`src/rtl/pre_if_stage_pkg.sv`:
```
// Shared CPU definitions for the pre-IF (next-PC) stage: state encoding,
// reset fetch address and instruction step.
package pre_if_stage_pkg;

    typedef enum logic [1:0] {
        ST_RST   = 2'd0,
        ST_RUN   = 2'd1,
        ST_REDIR = 2'd2
    } pre_if_st_e;

    localparam logic [31:0] RESET_PC_DEF = 32'h1c000000;
    localparam logic [31:0] INST_STEP    = 32'd4;

endpackage

```
`src/rtl/pre_if_stage.sv`:
```
// Pre-IF stage: picks nextpc, drives the instruction SRAM read and buffers a
// redirect that could not be issued. Optional: PREIF_ALIGN_CHECK_EN flags misaligned fetches.
module pre_if_stage
    import pre_if_stage_pkg::*;
#(
    parameter logic [31:0] RESET_PC = RESET_PC_DEF
) (
    input  logic        clk,
    input  logic        reset,
    input  logic        fs_allow_in,
    input  logic        br_taken,
    input  logic [31:0] br_target,
    output logic        to_fs_valid,
    output logic [31:0] pc,
    output logic        inst_sram_en,
    output logic [3:0]  inst_sram_we,
    output logic [31:0] inst_sram_addr,
    output logic        br_taken_cancel,
    output logic        fetch_adef
);

    // Handshake: a fetch is accepted in any cycle where to_fs_valid and
    // fs_allow_in are both high; inst_sram_en marks that cycle.
    pre_if_st_e  st_q, st_d;
    logic [31:0] pc_q, pc_d;
    logic [31:0] br_buf_q, br_buf_d;
    logic [31:0] nextpc;

    always_ff @(posedge clk or posedge reset) begin
        if (reset) begin
            st_q     <= ST_RST;
            pc_q     <= RESET_PC - INST_STEP;
            br_buf_q <= '0;
        end else begin
            st_q     <= st_d;
            pc_q     <= pc_d;
            br_buf_q <= br_buf_d;
        end
    end

    always_comb begin
        to_fs_valid = (st_q != ST_RST);
        inst_sram_en = to_fs_valid && fs_allow_in;

        if (br_taken) begin
            nextpc = br_target;
        end else if (st_q == ST_REDIR) begin
            nextpc = br_buf_q;
        end else begin
            nextpc = pc_q + INST_STEP;
        end

        st_d     = st_q;
        pc_d     = pc_q;
        br_buf_d = br_buf_q;
        if (st_q == ST_RST) begin
            st_d = ST_RUN;
        end else if (inst_sram_en) begin
            // A redirect arriving with the handshake is issued directly.
            pc_d = nextpc;
            st_d = ST_RUN;
        end else if (br_taken) begin
            br_buf_d = br_target;
            st_d     = ST_REDIR;
        end
    end

    assign pc              = pc_q;
    assign inst_sram_addr  = nextpc;
    assign inst_sram_we    = 4'b0000;
    assign br_taken_cancel = br_taken;

`ifdef PREIF_ALIGN_CHECK_EN
    assign fetch_adef = inst_sram_en && (nextpc[1:0] != 2'b00);
`else
    assign fetch_adef = 1'b0;
`endif

endmodule

```
`config.mk`:
```
export PLATFORM = asap7
export DESIGN_NAME = pre_if_stage
export DESIGN_NICKNAME = d
export VERILOG_FILES = /design/src/rtl/pre_if_stage_pkg.sv /design/src/rtl/pre_if_stage.sv
export SDC_FILE = /design/constraint.sdc
export NUM_CORES = 1
export LEC_CHECK = 0
export BUFFER_PORTS_ARGS = -buffer_cell BUFx4_ASAP7_75t_R
export CELL_PAD_IN_SITES_DETAIL_PLACEMENT = 1
export CELL_PAD_IN_SITES_GLOBAL_PLACEMENT = 2
export CORE_MARGIN = 1
export CORE_UTILIZATION = 36
export CORNER = TC
export DETAILED_ROUTE_END_ITERATION = 7
export PLACE_DENSITY = 0.86
export SYNTH_ARGS = -nofsm -noshare
export SYNTH_HDL_FRONTEND = slang
export SYNTH_SLANG_ARGS = --single-unit
```
`constraint.sdc`:
```
# times in ps, capacitances in fF
create_clock -name clk -period 400 [get_ports clk]
set_input_delay 80 -clock clk [delete_from_list [all_inputs] [get_ports clk]]
set_output_delay 80 -clock clk [all_outputs]
set_load 0.5 [all_outputs]
```
==> results.cfg, run 1 <==
[sta]
report.final.setup_viol = 20
worst_pin_slew_ps = 105
whs_ps = 27.4
timing.final.ws_setup_ps = -52.1
setup_tns_ps = -623
hold_viol_final = 0
min_period_over_period_pct = 113
period_minus_slack_ps = 452
slew_violations = 0
rsz0062_at_grt = yes
fmax_mhz = 2210
slew-limit-headroom_pct = 67.1
skew_ps = 4.65

[worst_setup_path]
startpoint_type = flip-flop
worstSetupPathDepth = 6
cp.arrival_ps = 372
crit_buf_inv = 1
cpMaxStageDelayCell = DFFASRHQNx1
crit_required_ps = 320
end_kind = primary output
crit_type = reg -> out
crit_chain = OR5x1 -> OR3x2 -> OR4x2 -> OR4x1 -> AND3x1 -> BUFx4f
path_delay_family = simple AND/OR/NAND/NOR gates
worst_r2r_path_depth = 9
crit_path_max_fanout = 8
slowest_delay_ps = 62
r2r_setup_slack_ps = 52

[global_route]
grt_pass1_wl_um = 3090
grt_pass1_vias = 5962
grt_max_degree = 41
overflow = 0
grt_util_all_layers_pct = 9.71

[layout]
areaGrowthSynthToFinish_pct = 34.4
drive_gt1_share_pct = 43.8
register_area_um2 = 25.0
diodes = 0
fin_nets = 794
n_fill_cell = 1332
multiInputGateArea_um2 = 40.0
utilization_pct = 49.2

[floorplan]
pin_count = 108
fp.dieW_um = 15.9
initial_core_util_pct = 36.6
placeableCoreArea_um2 = 191
die_area_um2 = 254
std_cell_rows = 51
die_h_um = 15.9

[power]
vdd_ir_drop_max_mv = 1.88
seqPwrFrac_pct = 34.8
p_leak_nw = 72.9
powerDensity_mw_per_mm2 = 7190
clock_power_share_pct = 18.5
p_switching_uw = 231
swShare_pct = 34.2
p_comb_share_pct = 46.6
p_int_uw = 445

[yosys]
yosysSeqAreaShare_pct = 35.8
synth-async-reset-ratio_pct = 100
synth_cells = 533
ys_warn_count = 1
synthDistinctLibCells = 38
synth_area_per_cell_um2 = 0.131
synth_area_um2 = 70.0
synthFlopType = DFFASRHQNx1
ys_ff_latch = 66

[placement]
gp_congestion = 0.579
hpwlAfterDp_um = 1460
portBuffers = 102
pre_cts_ws_ps = 11.4

[clock_tree]
root_buffer = BUFx4
cts_max_level = 3
cts_sinks = 66
cts_tree = built
path_clk_slew_ps = 19
numCtsBuffers = 9
ctsLongestPathBuffers = 2
clock_latency_ps = 64
cts_hold_buf = 0

[run]
drv_cap = 0

[drt]
via_per_inst = 7.06
drc = 0
drtIter0Drc = 155
wl_per_cell_um = 2.32
dr.pass1.iters = 5
wl_um = 2010
ant_nets = 0
route.vias.total = 6097

[min_path]
hold_path.class = in -> async

[run_status]
status = finished with violations
violations = negative setup slack
[routing by layer]
metal	up-vias	wire length [um]	track usage [%]
M2	3414	747	21.2
M4	62	186	2.87
M6	0	0	0
M1	2248	-	-
M5	0	70	2.97
M7	-	0	0
M3	373	1000	20.2
[cell type report]
class                   instances  area share, %
clock buffers                  14           1.47
inverters                      52           2.45
multi-input cells             368           42.5
flip-flops and latches         66           26.6
well taps                     102           3.16
tie cells                      71           3.30
repair buffers                190           20.5
[registers in the layout, indices dropped and copies added, names as in the netlist]
register and count:
st_q 2, br_buf_q 32, pc 32
[placed cells by master (no fill, tap or decap), types with 8 or more instances in the layout]
master,instances
AND2x2,20
AND3x1,24
AO21x1,50
AOI21x1,12
AOI22x1,9
BUFx3,78
BUFx4,84
BUFx4f,20
BUFx6f,17
DFFASRHQNx1,66
INVx1,50
NAND2x1,52
OA211x2,10
OA21x2,51
OA22x2,8
OAI21x1,15
OR3x1,23
OR4x1,17
TIEHIx1,66
XNOR2x2,14
[timing repair]
item | in CTS | in global routing
endpoints found under the setup margin | 26 | 29
setup buffers | 20 | 18
pin swaps | 34 | 43
cloned | 0 | 0
gates resized for setup | 30 | 18
[kinds of logic after synthesis]
| family | after synthesis | synth area share, % |
|---|---|---|
| compound gates | 183 | 29.8 |
| simple gates | 169 | 22.5 |
| buf+inv | 97 | 8.11 |
| flops | 66 | 35.8 |
| xor+xnor | 16 | 3.71 |
| other cells | 2 | 0.125 |
[worst register-to-register path, delay by kind of cell (launching register included)]
kind / cells / stage delay, ps
flip-flops: 1 / 79
AND/OR/NAND/NOR: 4 / 108
AO/OA/AOI/OAI: 1 / 25
buffers and inverters: 4 / 118
[synth_stat cells, types with 2 or more instances]
master        n  area, um^2
OA21x2       51        5.21
OA31x2        3       0.656
BUFx2        41        2.99
OR5x1         5       0.583
XNOR2x1       2       0.350
AO21x1       50        4.37
OR2x2         7       0.612
OAI22x1       3       0.437
XNOR2x2      14        2.25
DFFASRHQNx1  66        25.0
OR4x2         2       0.233
AOI211x1      4       0.700
OR4x1        17        1.74
NOR2x1        4       0.350
AO22x1        2       0.262
BUFx3         3       0.262
AOI221x1      5        1.02
OA211x2      10        1.17
AND2x2       21        1.84
AND4x1        3       0.306
AO221x1       3       0.437
OAI21x1      15        1.75
NAND2x1      52        4.55
AO32x1        7       0.816
INVx1        52        2.27
OA22x2        8        1.17
NOR3x1        5       0.802
OR3x1        24        2.10
AND3x2        2       0.204
AND3x1       25        2.19
AOI21x1      12        1.40
AOI22x1       9        1.31
[worst paths after layout]
path                          startpoint            endpoint
setup reg to reg                 st_q[0]              pc[28]
hold reg to reg             br_buf_q[31]        br_buf_q[31]
hold / removal                     reset        br_buf_q[17]
max in group asynchronous          reset              pc[25]
setup / recovery                   pc[8]  inst_sram_addr[23]
min in group clk           br_target[21]        br_buf_q[21]
[power groups by stage]
stage	clock network, mW	registers (mW)	logic [mW]
2_1_floorplan	0	0.244	0.183
3_3_place_gp	0	0.240	0.292
3_5_place_dp	0	0.241	0.294
4_1_cts	0.127	0.236	0.307
5_1_grt	0.133	0.238	0.330
6_report	0.125	0.235	0.315
[through the flow]
stage | total power, mW | std cells | instance area [um^2]
after floorplan | 0.427 | 602 | 73.0
after global placement | 0.531 | 813 | 87.9
after detailed placement | 0.535 | 813 | 87.9
after CTS | 0.670 | 846 | 91.8
after global routing | 0.700 | 863 | 94.0
final | 0.676 | 863 | 94.0
Note: power is estimated with default switching activity, not from simulation.
==> inputs of run 2 (changes only) <==
--- a/config.mk
+++ b/config.mk
@@ -5,14 +5,15 @@
 export SDC_FILE = /design/constraint.sdc
 export NUM_CORES = 1
 export LEC_CHECK = 0
+export ABC_AREA = 1
 export BUFFER_PORTS_ARGS = -buffer_cell BUFx4_ASAP7_75t_R
 export CELL_PAD_IN_SITES_DETAIL_PLACEMENT = 1
-export CELL_PAD_IN_SITES_GLOBAL_PLACEMENT = 2
+export CELL_PAD_IN_SITES_GLOBAL_PLACEMENT = 1
 export CORE_MARGIN = 1
-export CORE_UTILIZATION = 36
+export CORE_UTILIZATION = 44
 export CORNER = TC
 export DETAILED_ROUTE_END_ITERATION = 7
-export PLACE_DENSITY = 0.86
+export PLACE_DENSITY = 0.87
 export SYNTH_ARGS = -nofsm -noshare
 export SYNTH_HDL_FRONTEND = slang
 export SYNTH_SLANG_ARGS = --single-unit
==> results.cfg, run 2 <==
[run_status]
status = finished with violations
violations = negative setup slack

[layout]
utilization_pct = 59.6
final_common_cell = NOR2x1
diodes = 0
fin_nets = 829
areaGrowthSynthToFinish_pct = 33.5
drive_gt1_share_pct = 33.7
most-common-layout-cells = NOR2x1 (117), BUFx4 (85), INVx1 (79)

[worst_setup_path]
crit_type = reg -> out
crit_chain = NOR2x1 -> NAND2x1 -> NOR2x1 -> NAND2x2 -> XOR2x2 -> OAI21x1 -> OAI21x1 -> INVx1 -> BUFx4f
crit_required_ps = 320
cpMaxStageDelayCell = DFFASRHQNx1
end_kind = primary output
crit_path_max_fanout = 6
slowest_delay_ps = 76
startpoint_type = flip-flop
r2r_setup_slack_ps = 83
cp.arrival_ps = 347

[sta]
period_minus_slack_ps = 427
rsz0062_at_grt = yes
setup_tns_ps = -437
slew_violations = 0
timing.final.ws_setup_ps = -27.3
slew-limit-headroom_pct = 50.1
worst_pin_slew_ps = 160
min_period_over_period_pct = 107
skew_ps = 4.00
fmax_mhz = 2340
hold_viol_final = 0
report.final.setup_viol = 25

[yosys]
yosys.cell_count.top_type = NOR2x1
synthFlopType = DFFASRHQNx1
synthDistinctLibCells = 32
synth_area_um2 = 69.1
ys_warn_count = 1
synth_top_area_cell = DFFASRHQNx1
ys_ff_latch = 66
synth_area_per_cell_um2 = 0.122
synthXorXnorAreaFrac_pct = 0.928
synth-async-reset-ratio_pct = 100
synth_comb_area_leader = simple AND/OR/NAND/NOR gates
yosys.area_share.simple_pct = 27.0
synth_cells = 565
synth_top_area_share_pct = 36.2
yosysSeqAreaShare_pct = 36.2
synthAdderAreaFrac_pct = 0
synth_common_cells = NOR2x1 (121), INVx1 (86), DFFASRHQNx1 (66)
synth-compound-area-share_pct = 25.7
yosys-top-cells-area = DFFASRHQNx1 (36%), NOR2x1 (15%), AOI21x1 (10%), AO21x1 (7.7%), NAND2x1 (5.6%)

[drt]
dr.pass1.iters = 3
drtIter0Drc = 89
wl_per_cell_um = 2.12
drc = 0
route.vias.total = 5779
via_per_inst = 6.51
wl_um = 1890
ant_nets = 0

[power]
p_int_uw = 443
powerDensity_mw_per_mm2 = 7740
clock_power_share_pct = 17.5
p_comb_share_pct = 47.8
p_switching_uw = 271
p_leak_nw = 67.9
seqPwrFrac_pct = 34.6
swShare_pct = 38.0
vdd_ir_drop_max_mv = 1.88
power.total_uw = 714

[global_route]
grt_pass1_vias = 5758
grt_util_all_layers_pct = 10.8
grt_max_degree = 65
overflow = 0
grt_pass1_wl_um = 2910

[placement]
hpwlAfterDp_um = 1260
pre_cts_ws_ps = 24.7
portBuffers = 102
gp_congestion = 0.562

[floorplan]
pin_count = 108
initial_core_util_pct = 44.6
std_cell_rows = 46
fp.dieW_um = 14.5
die_area_um2 = 211
placeableCoreArea_um2 = 155
die_h_um = 14.5

[clock_tree]
cts_tree = built
path_clk_slew_ps = 22
cts_sinks = 66
ctsLongestPathBuffers = 2
cts_hold_buf = 0
numCtsBuffers = 9
cts_max_level = 3
clock_latency_ps = 63
root_buffer = BUFx4

[min_path]
hold_path.class = in -> async

[run]
drv_cap = 0
-- run 2: cell count changes in the layout (fill, tap and decap cells not counted), sizes merged, moves of 8 or more --
cell / before / now
OR4: 19 / 0
INV: 52 / 88
OA21: 51 / 11
AO21: 50 / 63
OA211: 10 / 0
AND3: 27 / 5
OR3: 25 / 1
NOR2: 4 / 127
AOI21: 12 / 60
BUF: 204 / 195
AOI22: 9 / 1
XNOR2: 16 / 0
-- run 2: final cells by class --
cell class	count	area [um^2]
Clock buffer	14	1.39
Tie cell	71	3.11
Fill cell	1212	62.6
Timing Repair Buffer	181	18.3
Inverter	88	4.11
Tap cell	92	2.68
Sequential cell	66	25.0
Multi-Input combinational cell	376	37.6
-- run 2: repair_timing --
item | 4_1_cts | 5_1_grt
endpoints found under the setup margin | 27 | 27
gates resized for setup | 34 | 15
setup buffers | 58 | 12
pin swaps | 71 | 31
cloned | 0 | 0
-- run 2: metal layers --
| layer | wire [um] | GRT usage [%] | vias up | share of wire (%) |
|---|---|---|---|---|
| M1 | - | - | 2142 | - |
| M2 | 657 | 23.2 | 3204 | 35 |
| M5 | 52 | 3.17 | 0 | 2.8 |
| M3 | 995 | 23.3 | 369 | 53 |
| M6 | 0 | 0 | 0 | 0 |
| M7 | 0 | 0 | - | 0 |
| M4 | 180 | 2.69 | 64 | 9.5 |
-- run 2: power by group through the flow --
stage / registers (mW) / logic, mW / clock network, mW
floorplan: 0.252 / 0.195 / 0
global placement: 0.255 / 0.279 / 0
detailed placement: 0.256 / 0.283 / 0
CTS: 0.246 / 0.330 / 0.126
global route: 0.249 / 0.358 / 0.133
finish: 0.247 / 0.342 / 0.125
-- run 2: path summary, 6_finish.rpt --
path / startpoint / cells after the start / endpoint
worst max-delay path: pc[11] / 9 / inst_sram_addr[15]
worst min-delay path: reset / 2 / pc[0]
worst max register to register: pc[11] / 10 / pc[16]
worst min register to register: st_q[1] / 1 / st_q[1]
max in group asynchronous: reset / 3 / pc[12]
min in group clk: br_target[1] / 2 / br_buf_q[1]
-- run 2: cell families (layout without fill, tap and decap cells) --
group | after synthesis | in the layout
AOI/OAI and AO/OA | 167 | 167
xor gates and xnor gates | 4 | 4
buffers and inverters | 121 | 283
DFF | 66 | 66
other | 2 | 71
and+or+nand+nor | 205 | 205
-- run 2: worst max-delay path, delay by kind of cell (launching register included) --
kind	cells	cell delay, ps
buffers and inverters	2	37
AOI/OAI and AO/OA	2	35
DFF	1	76
and+or+nand+nor	4	102
xor gates and xnor gates	1	32
-- run 2: stage by stage --
step           area, um^2  instances  hold slack, ps
6_report             92.3        888            38.3
5_1_grt              92.3        888            36.2
4_1_cts              90.8        876            39.2
3_5_place_dp         83.5        804            72.7
3_3_place_gp         83.5        804            70.1
2_1_floorplan        72.2        634            68.5
